--- config.mk ---
export PLATFORM = ihp-sg13g2
export DESIGN_NAME = cl_axi_rd_arb_flat
export DESIGN_NICKNAME = d
export VERILOG_FILES = /design/src/rtl/cl_axi_rd_arb_if.sv /design/src/rtl/cl_axi_rd_arb.sv /design/src/flat_wrapper.sv
export SDC_FILE = /design/constraint.sdc
export NUM_CORES = 1
export LEC_CHECK = 0
export ABC_CLOCK_PERIOD_IN_PS = 1300
export BUFFER_PORTS_ARGS = -buffer_cell sg13g2_buf_2
export CORE_AREA = 20 20 634 637
export CTS_CLUSTER_SIZE = 5
export DETAILED_ROUTE_END_ITERATION = 8
export DIE_AREA = 0 0 654 657
export PLACE_DENSITY = 0.3
export SETUP_SLACK_MARGIN = 0.4
export SYNTH_ARGS = -nofsm -noshare
export SYNTH_HDL_FRONTEND = slang
export SYNTH_SLANG_ARGS = --single-unit
--- constraint.sdc ---
create_clock -name clk -period 1.3 [get_ports clk]
set_input_delay 0.195 -clock clk [delete_from_list [all_inputs] [get_ports clk]]
set_output_delay 0.195 -clock clk [all_outputs]
set_load 0.01 [all_outputs]
--- src/rtl/cl_axi_rd_arb_if.sv ---
// cl_axi_rd_arb_if: AXI4 read address/data channel bundle with master/slave views
interface cl_axi_rd_arb_if #(
  parameter int ID_W   = 16,
  parameter int ADDR_W = 64,
  parameter int DATA_W = 512
);
  logic [ID_W-1:0]   arid;
  logic [ADDR_W-1:0] araddr;
  logic [7:0]        arlen;
  logic [2:0]        arsize;
  logic              arvalid;
  logic              arready;
  logic [ID_W-1:0]   rid;
  logic [DATA_W-1:0] rdata;
  logic [1:0]        rresp;
  logic              rlast;
  logic              rvalid;
  logic              rready;
  modport master (
    output arid, araddr, arlen, arsize, arvalid, rready,
    input  arready, rid, rdata, rresp, rlast, rvalid
  );
  modport slave (
    input  arid, araddr, arlen, arsize, arvalid, rready,
    output arready, rid, rdata, rresp, rlast, rvalid
  );
endinterface

--- src/rtl/cl_axi_rd_arb.sv ---
// cl_axi_rd_arb: two-requester AXI4 read arbiter, round-robin AR with outstanding-burst limit and ID-routed R
module cl_axi_rd_arb #(
  parameter int ID_W      = 16,
  parameter int ADDR_W    = 64,
  parameter int DATA_W    = 512,
  parameter int MAX_OUTST = 8,
  parameter int CNT_W     = $clog2(MAX_OUTST + 1)
) (
  input  logic                 clk,
  input  logic                 sync_rst,
  cl_axi_rd_arb_if.slave       s0,
  cl_axi_rd_arb_if.slave       s1,
  cl_axi_rd_arb_if.master      m,
  output logic [CNT_W-1:0]     outst0,
  output logic [CNT_W-1:0]     outst1,
  output logic                 busy,
  output logic                 err_unexp
);
  logic              r_arvalid;
  logic [ID_W:0]     r_arid;
  logic [ADDR_W-1:0] r_araddr;
  logic [7:0]        r_arlen;
  logic [2:0]        r_arsize;
  logic              r_rr;
  logic [CNT_W-1:0]  r_outst0;
  logic [CNT_W-1:0]  r_outst1;
  logic              r_err;
  logic              w_free;
  logic              w_el0;
  logic              w_el1;
  logic              w_g0;
  logic              w_g1;
  logic              w_src;
  logic              w_rlast_hs;
  logic              w_d0;
  logic              w_d1;
  logic [DATA_W-1:0] w_rdata;
  always_comb begin
    w_free = !r_arvalid || m.arready;
    w_el0  = s0.arvalid && (r_outst0 < CNT_W'(MAX_OUTST));
    w_el1  = s1.arvalid && (r_outst1 < CNT_W'(MAX_OUTST));
    // r_rr=0 favours requester 0 when both are eligible
    w_g0   = !sync_rst && w_free && w_el0 && (!w_el1 || !r_rr);
    w_g1   = !sync_rst && w_free && w_el1 && (!w_el0 || r_rr);
  end
  assign s0.arready = w_g0;
  assign s1.arready = w_g1;
  assign m.arvalid  = r_arvalid;
  assign m.arid     = r_arid;
  assign m.araddr   = r_araddr;
  assign m.arlen    = r_arlen;
  assign m.arsize   = r_arsize;
  always_ff @(posedge clk) begin
    if (sync_rst) begin
      r_arvalid <= 1'b0;
      r_arid    <= '0;
      r_araddr  <= '0;
      r_arlen   <= '0;
      r_arsize  <= '0;
      r_rr      <= 1'b0;
    end else if (w_g0 || w_g1) begin
      r_arvalid <= 1'b1;
      r_arid    <= w_g1 ? {1'b1, s1.arid} : {1'b0, s0.arid};
      r_araddr  <= w_g1 ? s1.araddr : s0.araddr;
      r_arlen   <= w_g1 ? s1.arlen : s0.arlen;
      r_arsize  <= w_g1 ? s1.arsize : s0.arsize;
      r_rr      <= w_g0;
    end else if (w_free) begin
      r_arvalid <= 1'b0;
    end
  end
  assign w_src   = m.rid[ID_W];
  assign w_rdata = m.rdata;
  assign s0.rvalid = m.rvalid && !w_src;
  assign s1.rvalid = m.rvalid && w_src;
  assign s0.rid    = m.rid[ID_W-1:0];
  assign s1.rid    = m.rid[ID_W-1:0];
  assign s0.rdata  = w_rdata;
  assign s1.rdata  = w_rdata;
  assign s0.rresp  = m.rresp;
  assign s1.rresp  = m.rresp;
  assign s0.rlast  = m.rlast;
  assign s1.rlast  = m.rlast;
  assign m.rready  = !sync_rst && (w_src ? s1.rready : s0.rready);
  assign w_rlast_hs = m.rvalid && m.rready && m.rlast;
  assign w_d0       = w_rlast_hs && !w_src;
  assign w_d1       = w_rlast_hs && w_src;
  // A last beat for a source with nothing in flight is forwarded but only flagged
  always_ff @(posedge clk) begin
    if (sync_rst) begin
      r_outst0 <= '0;
      r_outst1 <= '0;
      r_err    <= 1'b0;
    end else begin
      r_outst0 <= (w_g0 && !w_d0) ? r_outst0 + 1'b1 :
                  (!w_g0 && w_d0 && r_outst0 != '0) ? r_outst0 - 1'b1 : r_outst0;
      r_outst1 <= (w_g1 && !w_d1) ? r_outst1 + 1'b1 :
                  (!w_g1 && w_d1 && r_outst1 != '0) ? r_outst1 - 1'b1 : r_outst1;
      r_err    <= r_err || (w_d0 && r_outst0 == '0) || (w_d1 && r_outst1 == '0);
    end
  end
  assign outst0    = r_outst0;
  assign outst1    = r_outst1;
  assign err_unexp = r_err;
  assign busy      = r_arvalid || r_outst0 != '0 || r_outst1 != '0;
endmodule
--- src/flat_wrapper.sv ---
// flat-port wrapper written by rule: the top's interface ports become plain ports
module cl_axi_rd_arb_flat 
#(
  parameter int ID_W      = 16,
  parameter int ADDR_W    = 64,
  parameter int DATA_W    = 512,
  parameter int MAX_OUTST = 8,
  parameter int CNT_W     = $clog2(MAX_OUTST + 1)
)
  (clk, sync_rst, outst0, outst1, busy, err_unexp, s0_arid, s0_araddr, s0_arlen, s0_arsize, s0_arvalid, s0_rready, s0_arready, s0_rid, s0_rdata, s0_rresp, s0_rlast, s0_rvalid, s1_arid, s1_araddr, s1_arlen, s1_arsize, s1_arvalid, s1_rready, s1_arready, s1_rid, s1_rdata, s1_rresp, s1_rlast, s1_rvalid, m_arid, m_araddr, m_arlen, m_arsize, m_arvalid, m_rready, m_arready, m_rid, m_rdata, m_rresp, m_rlast, m_rvalid);
  cl_axi_rd_arb_if #(.ID_W(ID_W), .ADDR_W(ADDR_W), .DATA_W(DATA_W)) s0_i ();
  cl_axi_rd_arb_if #(.ID_W(ID_W), .ADDR_W(ADDR_W), .DATA_W(DATA_W)) s1_i ();
  cl_axi_rd_arb_if #(.ID_W(ID_W), .ADDR_W(ADDR_W), .DATA_W(DATA_W)) m_i ();
  input  logic clk;
  input  logic sync_rst;
  output logic [CNT_W-1:0] outst0;
  output logic [CNT_W-1:0] outst1;
  output logic busy;
  output logic err_unexp;
  input wire logic [$bits(s0_i.arid)-1:0] s0_arid;
  input wire logic [$bits(s0_i.araddr)-1:0] s0_araddr;
  input wire logic [$bits(s0_i.arlen)-1:0] s0_arlen;
  input wire logic [$bits(s0_i.arsize)-1:0] s0_arsize;
  input wire logic [$bits(s0_i.arvalid)-1:0] s0_arvalid;
  input wire logic [$bits(s0_i.rready)-1:0] s0_rready;
  output wire logic [$bits(s0_i.arready)-1:0] s0_arready;
  output wire logic [$bits(s0_i.rid)-1:0] s0_rid;
  output wire logic [$bits(s0_i.rdata)-1:0] s0_rdata;
  output wire logic [$bits(s0_i.rresp)-1:0] s0_rresp;
  output wire logic [$bits(s0_i.rlast)-1:0] s0_rlast;
  output wire logic [$bits(s0_i.rvalid)-1:0] s0_rvalid;
  input wire logic [$bits(s1_i.arid)-1:0] s1_arid;
  input wire logic [$bits(s1_i.araddr)-1:0] s1_araddr;
  input wire logic [$bits(s1_i.arlen)-1:0] s1_arlen;
  input wire logic [$bits(s1_i.arsize)-1:0] s1_arsize;
  input wire logic [$bits(s1_i.arvalid)-1:0] s1_arvalid;
  input wire logic [$bits(s1_i.rready)-1:0] s1_rready;
  output wire logic [$bits(s1_i.arready)-1:0] s1_arready;
  output wire logic [$bits(s1_i.rid)-1:0] s1_rid;
  output wire logic [$bits(s1_i.rdata)-1:0] s1_rdata;
  output wire logic [$bits(s1_i.rresp)-1:0] s1_rresp;
  output wire logic [$bits(s1_i.rlast)-1:0] s1_rlast;
  output wire logic [$bits(s1_i.rvalid)-1:0] s1_rvalid;
  output wire logic [$bits(m_i.arid)-1:0] m_arid;
  output wire logic [$bits(m_i.araddr)-1:0] m_araddr;
  output wire logic [$bits(m_i.arlen)-1:0] m_arlen;
  output wire logic [$bits(m_i.arsize)-1:0] m_arsize;
  output wire logic [$bits(m_i.arvalid)-1:0] m_arvalid;
  output wire logic [$bits(m_i.rready)-1:0] m_rready;
  input wire logic [$bits(m_i.arready)-1:0] m_arready;
  input wire logic [$bits(m_i.rid)-1:0] m_rid;
  input wire logic [$bits(m_i.rdata)-1:0] m_rdata;
  input wire logic [$bits(m_i.rresp)-1:0] m_rresp;
  input wire logic [$bits(m_i.rlast)-1:0] m_rlast;
  input wire logic [$bits(m_i.rvalid)-1:0] m_rvalid;
  assign s0_i.arid = s0_arid;
  assign s0_i.araddr = s0_araddr;
  assign s0_i.arlen = s0_arlen;
  assign s0_i.arsize = s0_arsize;
  assign s0_i.arvalid = s0_arvalid;
  assign s0_i.rready = s0_rready;
  assign s0_arready = s0_i.arready;
  assign s0_rid = s0_i.rid;
  assign s0_rdata = s0_i.rdata;
  assign s0_rresp = s0_i.rresp;
  assign s0_rlast = s0_i.rlast;
  assign s0_rvalid = s0_i.rvalid;
  assign s1_i.arid = s1_arid;
  assign s1_i.araddr = s1_araddr;
  assign s1_i.arlen = s1_arlen;
  assign s1_i.arsize = s1_arsize;
  assign s1_i.arvalid = s1_arvalid;
  assign s1_i.rready = s1_rready;
  assign s1_arready = s1_i.arready;
  assign s1_rid = s1_i.rid;
  assign s1_rdata = s1_i.rdata;
  assign s1_rresp = s1_i.rresp;
  assign s1_rlast = s1_i.rlast;
  assign s1_rvalid = s1_i.rvalid;
  assign m_arid = m_i.arid;
  assign m_araddr = m_i.araddr;
  assign m_arlen = m_i.arlen;
  assign m_arsize = m_i.arsize;
  assign m_arvalid = m_i.arvalid;
  assign m_rready = m_i.rready;
  assign m_i.arready = m_arready;
  assign m_i.rid = m_rid;
  assign m_i.rdata = m_rdata;
  assign m_i.rresp = m_rresp;
  assign m_i.rlast = m_rlast;
  assign m_i.rvalid = m_rvalid;
  cl_axi_rd_arb #(.ID_W(ID_W), .ADDR_W(ADDR_W), .DATA_W(DATA_W), .MAX_OUTST(MAX_OUTST), .CNT_W(CNT_W)) u_core (.clk(clk), .sync_rst(sync_rst), .s0(s0_i), .s1(s1_i), .m(m_i), .outst0(outst0), .outst1(outst1), .busy(busy), .err_unexp(err_unexp));
endmodule
After elaboration in Yosys (flattened, before gate mapping)
Index checks and enable logic that the tools add are counted.
Operators by class
  reductions and logical operators: 22
  $add $sub $neg: 2
  mux-type cells: 8
  order comparisons: 2
Operators by type and width (number)
  2-to-1 mux 64 bit: 1
  2-to-1 mux 16 bit: 1
  adder 4 x 1 -> 4 bit, second input constant: 2
  logical AND 1 bit: 8
  less-than comparator 4 bit, second input constant: 2
  2-to-1 mux 4 bit: 2
  2-to-1 mux 8 bit: 1
  nonzero test 4 bit: 2
  logical OR 1 bit: 6
  zero test 1 bit: 5
  2-to-1 mux 3 bit: 1
  2-to-1 mux 1 bit: 2
  nonzero test 2 bit: 1
Storage, ports and cells
  input bits: 721
  bits in registers: 101
  output and inout bits: 1169
  logic and storage cells: 42

Logic depth before layout (Yosys ltp)
Gate-level depths: netlist of run 1.
  depth after elaboration: 7
  depth in mapped cells: 10
  gate-level depth less buffers: 6

Worst setup path after synthesis of run 1
OpenSTA, ideal clock, no wires.
  kind: input to register
  from: input s1_arvalid
  to: register u_core.r_araddr[0] (netlist: u_core.m.araddr[0])
  data arrival time: 0.956 ns
  slack: 0.206 ns
  path buffers: 3
  library setup time: 0.138 ns
  stages: 9
  required time: 1.162 ns
  path through: nor2b_2 > and3_1 > buf_2 > nand2_2 > inv_4 > buf_16 > buf_16 > a21oi_2 > a221oi_1
On the way
  longest elaborated chain between the ends: 5
  elaborated cells between the ends (all ways): 8
  classes of those cells: mux (1); reduce/logical (7)
RTL lines
  from (decl): RTL line flat_wrapper.sv:36  | input wire logic [$bits(s1_i.arvalid)-1:0] s1_arvalid;
  logical AND 1 bit (*): RTL line cl_axi_rd_arb.sv:41  | w_el1 = s1.arvalid && (r_outst1 < CNT_W'(MAX_OUTST));
  zero test 1 bit: RTL line cl_axi_rd_arb.sv:43  | w_g0 = !sync_rst && w_free && w_el0 && (!w_el1 || !r_rr);
  logical OR 1 bit: RTL line cl_axi_rd_arb.sv:43
  logical AND 1 bit: RTL line cl_axi_rd_arb.sv:43
  logical OR 1 bit: RTL line cl_axi_rd_arb.sv:61  | end else if (w_g0 || w_g1) begin
  to (signal assigned): RTL line cl_axi_rd_arb.sv:64  | r_araddr <= w_g1 ? s1.araddr : s0.araddr;
  to (decl): RTL line cl_axi_rd_arb.sv:21  | logic [ADDR_W-1:0] r_araddr;
Mark *: on every way between the ends. The rest lies on a longest branch, timed or not.
A chain may end at the register's enable or synchronous reset.

Worst setup path after layout of run 1
  from: register u_core.r_arvalid (netlist: u_core.m.arvalid)
  to: register u_core.r_araddr[50] (netlist: u_core.m.araddr[50])
On the way
  longest elaborated chain between the ends: 6
  elaborated cells between the ends (all ways): 9
  classes of those cells: mux (1); reduce/logical (8)
RTL lines
  from (decl): RTL line cl_axi_rd_arb.sv:19  | logic r_arvalid;
  from (signal assigned): RTL line cl_axi_rd_arb.sv:55  | r_arvalid <= 1'b0;
  from (signal assigned): RTL line cl_axi_rd_arb.sv:62  | r_arvalid <= 1'b1;
  from (signal assigned): RTL line cl_axi_rd_arb.sv:69  | r_arvalid <= 1'b0;
  zero test 1 bit (*): RTL line cl_axi_rd_arb.sv:39  | w_free = !r_arvalid || m.arready;
  logical OR 1 bit (*): RTL line cl_axi_rd_arb.sv:39
  logical AND 1 bit (*): RTL line cl_axi_rd_arb.sv:43, cl_axi_rd_arb.sv:44
  logical AND 1 bit, on equally long branches (2 in series): RTL line cl_axi_rd_arb.sv:44, cl_axi_rd_arb.sv:43
  2-to-1 mux 64 bit or logical OR 1 bit (tied branches): RTL line cl_axi_rd_arb.sv:64, cl_axi_rd_arb.sv:61
Marked as above.

==> impl_metrics.tcl, run 1 <==
set metrics [dict create \
    relSlewSlack 0.914 \
    grt_start_max_net_pins 17 \
    tightest_slew_ns 0.215 \
    drv_fanout 1 \
    layout-drive-gt1-share 0.549 \
    crit_arrival_ns 1.40 \
    hold_class "primary input to register" \
    worst_slack_ns 0.0103 \
    hold_path_depth 3 \
    antenna_found_initial 2 \
    root_buffer "buf_16" \
    areaGrowthSynthToFinish_pct 6.58 \
    crit_type "register to register" \
    nNetsFinal 1838 \
    drt-total-wl_um 289000 \
    dp_hpwl_um 274000 \
    ctsHtreeMaxLevel 4 \
    metal4_length_um 21300 \
    ir_drop_mv 5.32 \
    synth_xor_area_frac 0.00497 \
    worstSetupStartpointType "register" \
    wl_per_cell_um 257 \
    portBuffers 291 \
    power.density_nw_per_um2 527 \
    r2r_slack_ns 0.01 \
    cts_buffers 17 \
    leakage_nw 22400 \
    total_power_mw 9.85 \
    reg2reg_to "u_core.m.araddr[50]" \
    vias_per_cell 7.12 \
    slew_viol_final 0 \
    antenna_left 0 \
    path_clk_slew_ns 0.03 \
    rr_worst_depth 12 \
    grt_first_pass_wirelength_um 312000 \
    drt_first_pass_iters 4 \
    ys_seq_area_frac 0.282 \
    dieArea_um2 430000 \
    hold_end "u_core.m.araddr[22]" \
    core_um2 376000 \
    syn_area_um2 17500 \
    required_ns 1.41 \
    drcViolationCount 0 \
    post-route-util 0.0497 \
    synth-compound-area-share 0.143 \
    synthFlopType "dfrbpq_1" \
    cts_tree "built" \
    ys_seq_elements 101 \
    max-cap-violations 0 \
    io_pins 1890 \
    pre_cts_slack_ns -0.251 \
    synth_comb_area_leader "buffers and inverters" \
    endpoint_kind "register" \
    via_count 8013 \
    reg2reg_from "u_core.m.arvalid" \
    cts_sinks 101 \
    grt_setup_unrepaired "yes" \
    wl_metal3_um 149000 \
    crit_fanout 8 \
    min_period_ns 1.29 \
    ys_warn_count 1 \
    startpoint "u_core.m.arvalid" \
    muxShareOfSynthArea 0 \
    dr.first_iter.drc_count 548 \
    tns_ns 0 \
    period_share 0.992 \
    overflow 0 \
    timing.fmax_ghz 0.775 \
    yosys.area_share.simple 0.0527 \
    syn_avg_cell_area_um2 10.8 \
    synth.distinct_cells 31 \
    status "complete, but fails checks" \
    row_count 162 \
    finalSetupViolCount 0 \
    syn_inst 1629 \
    tap_cells 0 \
    skew_ns 0.0225 \
    finalHoldViolCount 0 \
    clk_path_buf_depth 2 \
    die_h_um 657 \
    worstSkewPairLatency_ns 0.26 \
    min_from "s0_araddr[22]" \
    grt_pass1_vias 8383 \
    grt_usage 0.0837 \
    metal2_length_um 115000 \
    gp_congestion 0.776 \
    start_util 0.0467 \
    die_w_um 654 \
    violations "fanout limit" \
    diodes 0 \
]
[logic make-up (layout without fill, tap and decap cells)]
group | count (synthesis) | after routing
other | 2 | 104
XOR/XNOR | 6 | 6
flip-flops | 101 | 101
AND/OR/NAND/NOR | 119 | 119
AO/OA/AOI/OAI | 186 | 186
buffers and inverters | 1215 | 610
[cell usage after synthesis, drive strengths merged (2+ instances only)]
cell type | count | area share
buf | 1120 | 0.49
dfrbpq | 101 | 0.28
inv | 95 | 0.030
a21oi | 94 | 0.067
nand2 | 94 | 0.039
a221oi | 91 | 0.075
nor2 | 8 | 0.0033
nor2b | 3 | 0.0018
xnor2 | 3 | 0.0025
xor2 | 3 | 0.0025
and3 | 2 | 0.0014
nand3 | 2 | 0.0010
nand4 | 2 | 0.0012
nor3 | 2 | 0.0010
[flip-flops by register name (all words and copies together), names as in the netlist]
register and count:
u_core.m.arsize 3, u_core.r_arid 16, u_core.r_rr 1, u_core.m.arlen 8, u_core.m.arvalid 1, u_core.m.araddr 64
u_core.outst1 4, u_core.outst0 4
[worst max-delay path, cell delays in order, from the launching register on]
cell      delay [ns]
dfrbpq_1        0.17
nand2b_1        0.06
buf_1           0.08
and2_1          0.08
o21ai_1         0.05
buf_4           0.10
buf_8           0.08
buf_16          0.09
buf_16          0.08
buf_16          0.07
buf_16          0.07
buf_1           0.06
a221oi_1        0.16
[worst max path at each step]
stage | end | slack (ns) | cells after the start
after floorplan | u_core.m.araddr[0] | 0.21 | 9
after global placement | u_core.r_arid[13] | -0.1 | 6
after detailed placement | u_core.m.araddr[21] | -0.25 | 11
after CTS | s1_arready | 0.004 | 8
after global routing | s1_arready | -0.03 | 8
final | u_core.m.araddr[50] | 0.01 | 12
[cell usage in the layout (no fill, tap or decap)]
master         synthesis  routed
a21oi_1               34      16
a21oi_2               60      78
a221oi_1              91      91
and2_1                 1       1
and3_1                 2       2
and4_1                 1       1
buf_1               1078      59
buf_16                 7      81
buf_2                 27     283
buf_4                  6       5
buf_8                  2      61
dfrbpq_1             101      75
dfrbpq_2               0      26
dlygate4sd3_1          0      15
inv_1                 94     104
inv_2                  0       1
inv_4                  1       1
nand2_1               93      16
nand2_2                1      78
nand2b_1               1       1
nand3_1                2       2
nand3b_1               1       1
nand4_1                2       2
nor2_1                 8       8
nor2b_1                2       1
nor2b_2                1       2
nor3_1                 2       1
nor3_2                 0       1
nor4_2                 0       1
o21ai_1                1       1
or2_1                  1       1
tiehi                  1     101
tielo                  1       3
xnor2_1                3       3
xor2_1                 3       3
[layer usage]
layer / track usage / share of wire / vias up
Metal5: 0.00368 / 0.014 / -
Metal3: 0.156 / 0.51 / 528
Metal1: - / - / 3067
Metal4: 0.0271 / 0.073 / 113
Metal2: 0.148 / 0.40 / 4305
[power breakdown]
part | internal (mW) | switching (mW) | total [mW]
combinational | 1.20 | 0.861 | 2.06
sequential | 4.52 | 0.111 | 4.63
clock | 1.92 | 1.21 | 3.15
[through the flow]
stage | cells | hold slack [ns] | instance area [µm²]
floorplan | 1731 | 0.306 | 18300
global placement | 1029 | 0.291 | 14000
detailed placement | 1031 | 0.294 | 14100
CTS | 1104 | 0.000513 | 17300
global route | 1126 | 0.00209 | 18700
finish | 1126 | 0.127 | 18700
[cell type report]
| type | instances | area (µm²) |
|---|---|---|
| Clock inverter | 11 | 59.9 |
| Timing Repair Buffer | 487 | 7650 |
| Fill cell | 28900 | 357000 |
| Clock buffer | 17 | 771 |
| Sequential cell | 101 | 5000 |
| Tie cell | 104 | 755 |
| Inverter | 95 | 524 |
| Multi-Input combinational cell | 311 | 3920 |
[what timing repair did]
item / CTS / global route
setup buffers: 31 / 21
pin swaps: 112 / 96
hold buffers: 14 / 1
endpoints found under the hold margin: 14 / 1
resized for setup: 207 / 139
setup endpoints to repair: 122 / 137
Note: power is estimated with default switching activity, not from simulation.
==> run 2: changes to the inputs <==
--- a/config.mk
+++ b/config.mk
@@ -7,11 +7,11 @@
 export LEC_CHECK = 0
 export ABC_CLOCK_PERIOD_IN_PS = 1300
 export BUFFER_PORTS_ARGS = -buffer_cell sg13g2_buf_2
-export CORE_AREA = 20 20 634 637
+export CORE_AREA = 24 24 620 623
 export CTS_CLUSTER_SIZE = 5
 export DETAILED_ROUTE_END_ITERATION = 8
-export DIE_AREA = 0 0 654 657
-export PLACE_DENSITY = 0.3
+export DIE_AREA = 0 0 644 647
+export PLACE_DENSITY_LB_ADDON = 0.2
 export SETUP_SLACK_MARGIN = 0.4
 export SYNTH_ARGS = -nofsm -noshare
 export SYNTH_HDL_FRONTEND = slang
==> run 2 against run 1 <==
Effect of this change: the flow still finishes with violations (fanout limit); final cell count is 0.62% higher; total power up 0.91%; sequential power about the same; worst setup slack got worse by 0.0082 ns; non-clock buffer count is 4 higher; hold slack got worse by 0.0018 ns; sequential cell count is the same; sequential share of layout area increased by 0.15 points; largest power group unchanged.
==> impl_metrics.tcl, run 2 (same netlist as run 1, synthesis figures left out) <==
set metrics [dict create \
    status "complete, but fails checks" \
    violations "fanout limit" \
    power.density_nw_per_um2 533 \
    layout-drive-gt1-share 0.519 \
    place_area_um2 14100 \
    layout_common_cells "buf_2, inv_1, tiehi, a221oi_1" \
    dieArea_um2 417000 \
    pre_cts_slack_ns -0.102 \
    finalSetupViolCount 0 \
    worstSkewPairLatency_ns 0.27 \
    period_share 0.998 \
    max-cap-violations 0 \
    grt_first_pass_wirelength_um 306000 \
    antenna_found_initial 5 \
    grt_setup_unrepaired "yes" \
    leakage_nw 21000 \
    start_util 0.0496 \
    cts_sinks 101 \
    required_ns 1.43 \
    grt_usage 0.0847 \
    areaGrowthSynthToFinish_pct 6.34 \
    ctsHtreeMaxLevel 4 \
    via_count 8131 \
    drt-total-wl_um 284000 \
    wl_per_cell_um 251 \
    tap_cells 0 \
    wl_metal3_um 148000 \
    crit_top_cell "buf_16" \
    crit_arrival_ns 1.43 \
    slew_viol_final 0 \
    overflow 0 \
    crit_fanout 8 \
    core_um2 354000 \
    drcViolationCount 0 \
    nNetsFinal 1842 \
    root_buffer "buf_16" \
    dp_hpwl_um 267000 \
    metal2_length_um 109000 \
    metal4_length_um 24900 \
    gp_congestion 0.750 \
    drv_fanout 1 \
    portBuffers 291 \
    postLayoutCellArea_um2 18600 \
    path_clk_slew_ns 0.04 \
    relSlewSlack 0.884 \
    crit_family "buffers and inverters" \
    endpoint_kind "register" \
    skew_ns 0.0378 \
    vias_per_cell 7.18 \
    antenna_left 0 \
    worst_slack_ns 0.00207 \
    min_period_ns 1.30 \
    io_pins 1890 \
    die_w_um 644 \
    clk_path_buf_depth 2 \
    crit_type "register to register" \
    grt_pass1_vias 8325 \
    row_count 157 \
    slowest_stage "dfrbpq_1" \
    slowest_delay_ns 0.18 \
    die_h_um 647 \
    cts_tree "built" \
    worstSetupStartpointType "register" \
    tightest_slew_ns 0.291 \
    worst-path-buf-inv 6 \
    cts_buffers 17 \
    final_common_cell "buf_2" \
    grt_start_max_net_pins 17 \
    path_cells "nand2b_1 > buf_1 > and2_1 > o21ai_1 > buf_2 > buf_16 > buf_16 > buf_16 > buf_8 > a21oi_2 > a221oi_1" \
    finalHoldViolCount 0 \
    hold_class "primary input to register" \
    largest_reg_flops 64 \
    timing.fmax_ghz 0.770 \
    drt_first_pass_iters 6 \
    ir_drop_mv 7.32 \
    dr.first_iter.drc_count 593 \
]
run 2: timing repair:
item,CTS,global route
gates cloned,0,0
hold buffers,0,28
setup buffers,22,34
pin swaps,48,90
endpoints found under the hold margin,0,23
endpoints found under the setup margin,115,144
gates resized for setup,121,181
run 2: cell type report:
class,count,area (µm²)
antenna,3,16.3
clock buffer,17,771
clock inverter,11,59.9
fill,27300,335000
inverter,95,524
multi-input combinational,311,3810
sequential,101,5010
tie,104,755
timing repair buffer,491,7690
run 2: path summary, 6_finish.rpt:
kind | startpoint | end | slack [ns] | cells past startpoint
hold / removal | s0_araddr[22] | u_core.m.araddr[22] | 0.13 | 3
hold reg to reg | u_core.r_arid[0] | u_core.r_arid[0] | 0.30 | 2
setup reg to reg | u_core.m.arvalid | u_core.m.araddr[49] | 0.002 | 11
setup / recovery | u_core.m.arvalid | u_core.m.araddr[49] | 0.002 | 11
run 2: stage by stage:
stage          hold WS [ns]  total power, mW  std cells  TNS [ns]  utilization
6_report              0.125             9.94       1133         0       0.0527
5_1_grt             0.00168             10.4       1130     -1.81       0.0527
4_1_cts             0.00177             9.61       1068         0       0.0459
3_5_place_dp          0.292             6.11       1018     -4.40       0.0399
3_3_place_gp          0.295             6.13       1018     -4.60       0.0399
2_1_floorplan         0.306             6.26       1731         0            -
run 2: tightest hold or removal path, stage by stage:
cell      delay [ns]
buf_2           0.06
nand2_2         0.03
a221oi_1        0.05
run 2: per-layer routing:
metal | GRT usage | vias to the layer above | share of wire
Metal5 | 0.00181 | - | 0.0066
Metal4 | 0.0323 | 101 | 0.088
Metal1 | - | 3074 | -
Metal2 | 0.145 | 4433 | 0.38
Metal3 | 0.161 | 523 | 0.52
run 2: power by group:
group          switching, mW  total (mW)  internal [mW]
Sequential             0.104        4.63           4.53
Combinational          0.913        2.11           1.20
Clock                   1.25        3.19           1.92
Total                   2.27        9.94           7.65
==> run 3: changes to the inputs <==
==> constraint.sdc (replaced) <==
create_clock -name clk -period 1.3 [get_ports clk]
set_input_delay 0.195 -clock clk [delete_from_list [all_inputs] [get_ports clk]]
set_output_delay 0.195 -clock clk [all_outputs]
set_load 0.1 [all_outputs]
==> run 3 against run 2 <==
Effect of this change: the run ends with fanout limit, setup timing unresolved; core utilization is 0.41 points higher; clock power is essentially flat; combinational power grew 50%; sequential power up 1%; worst setup slack got worse by 0.022 ns; largest power group unchanged; final cell count up 2.9%; highest routed layer unchanged; non-clock buffer count grew 29; count of clock-buffer cells in the layout increased by 4; clock skew rose by 0.0089 ns; critical path type unchanged.
==> impl_metrics.tcl, run 3 (same netlist as run 1, synthesis figures left out) <==
set metrics [dict create \
    ctsHtreeMaxLevel 4 \
    dieArea_um2 417000 \
    tap_cells 0 \
    drv_fanout 1 \
    num-fill-cells 27200 \
    layout-drive-gt1-share 0.517 \
    hold_class "primary input to register" \
    worstSetupStartpointType "register" \
    place_area_um2 14200 \
    ir_drop_mv 13.0 \
    pre_cts_slack_ns -0.342 \
    nNetsFinal 1871 \
    crit_arrival_ns 1.44 \
    via_count 8249 \
    overflow 0 \
    seqCellArea_um2 5030 \
    finalHoldViolCount 0 \
    skew_ns 0.0468 \
    dp_hpwl_um 222000 \
    multi_input_area_um2 3800 \
    path_clk_slew_ns 0.03 \
    root_buffer "buf_16" \
    slew_viol_final 0 \
    cts_sinks 101 \
    drcViolationCount 0 \
    drt-total-wl_um 238000 \
    r2r_slack_ns -0.02 \
    die_w_um 644 \
    start_util 0.0496 \
    antenna_found_initial 11 \
    portBuffers 291 \
    postLayoutCellArea_um2 20100 \
    layout_common_cells "buf_2, inv_1, tiehi, buf_16, a221oi_1" \
    core_um2 354000 \
    post-route-util 0.0568 \
    required_ns 1.42 \
    violations "fanout limit, setup timing" \
    min_period_ns 1.32 \
    cts_buffers 17 \
    die_h_um 647 \
    clk_path_buf_depth 2 \
    final_common_cell "buf_2" \
    grt_first_pass_wirelength_um 259000 \
    io_pins 1890 \
    timing.fmax_ghz 0.758 \
    relSlewSlack 0.897 \
    finalSetupViolCount 15 \
    tightest_slew_ns 0.257 \
    grt_pass1_vias 8435 \
    crit_type "register to register" \
    vias_per_cell 7.07 \
    drt_first_pass_iters 6 \
    largest_reg_flops 64 \
    worstSkewPairLatency_ns 0.27 \
    areaGrowthSynthToFinish_pct 14.6 \
    wl_per_cell_um 204 \
    max-cap-violations 0 \
    status "complete, but fails checks" \
    rr_worst_depth 11 \
    worst_slack_ns -0.0198 \
    row_count 157 \
    leakage_nw 21000 \
    power.density_nw_per_um2 552 \
    cts_tree "built" \
    grt_usage 0.0706 \
    period_share 1.02 \
    endpoint_kind "register" \
    crit_fanout 6 \
    grt_start_max_net_pins 17 \
    grt_setup_unrepaired "yes" \
    gp_congestion 0.753 \
    dr.first_iter.drc_count 474 \
    hold_path_depth 3 \
    antenna_left 0 \
]
-- run 3: cell types whose count changed in the layout (fill, tap and decap cells not counted), moves of 3 or more --
cell and change:
a21oi_1 +6, a21oi_2 -6, buf_1 +10, buf_16 +28, buf_2 -47, buf_4 +40, buf_8 -14, dfrbpq_1 -10
dfrbpq_2 +10, dlygate4sd3_1 +16, nand2_1 -3, nand2_2 +3
-- run 3: final timing paths --
check / end / start
hold / removal: u_core.m.araddr[37] / s0_araddr[37]
setup reg to reg: u_core.m.araddr[8] / u_core.outst1[3]
hold reg to reg: u_core.m.arsize[0] / u_core.m.arsize[0]
setup / recovery: u_core.m.araddr[8] / u_core.outst1[3]
-- run 3: where the power goes --
| group | internal [mW] | switching (mW) | total [mW] |
|---|---|---|---|
| clock network | 1.96 | 1.25 | 3.22 |
| registers | 4.54 | 0.159 | 4.69 |
| logic | 1.45 | 1.72 | 3.17 |
-- run 3: cell type report --
class,count,area share
Sequential cell,101,0.251
Inverter,95,0.0264
Clock buffer,21,0.0399
Antenna cell,3,0.000813
Multi-Input combinational cell,311,0.189
Tie cell,104,0.0376
Timing Repair Buffer,520,0.453
Clock inverter,11,0.00298
-- run 3: critical path, cell delays in order (launching register included) --
cell,delay [ns]
dfrbpq_2,0.20
nor2b_2,0.04
buf_1,0.07
o21ai_1,0.17
buf_1,0.11
buf_1,0.06
buf_1,0.06
buf_2,0.09
buf_16,0.09
buf_16,0.08
a21oi_2,0.05
a221oi_1,0.16
-- run 3: stage by stage --
| stage | setup TNS (ns) | cells | hold WS [ns] | total power [mW] |
|---|---|---|---|---|
| final | -0.123 | 1166 | 0.135 | 11.1 |
| after global routing | -18.22 | 1163 | 0.00789 | 11.6 |
| after CTS | -1.40 | 1075 | 0.0428 | 10.8 |
| after detailed placement | -18.82 | 1022 | 0.296 | 6.97 |
| after global placement | -21.29 | 1022 | 0.292 | 7.00 |
| after floorplan | -0.0405 | 1731 | 0.304 | 12.5 |
-- run 3: per-layer routing --
layer   vias to the layer above  track usage  routed length (µm)
Metal5                        -      0.00677                6510
Metal4                      180       0.0240               18500
Metal3                      523        0.128              118000
Metal2                     4412        0.124               94400
Metal1                     3134            -                   -
-- run 3: timing repair --
action                     in CTS  in global routing
pin swaps                      25                 34
hold endpoints to repair        0                 25
gates resized for setup       262                152
setup buffers                  21                 44
hold buffers                    0                 44
setup endpoints to repair     180                170
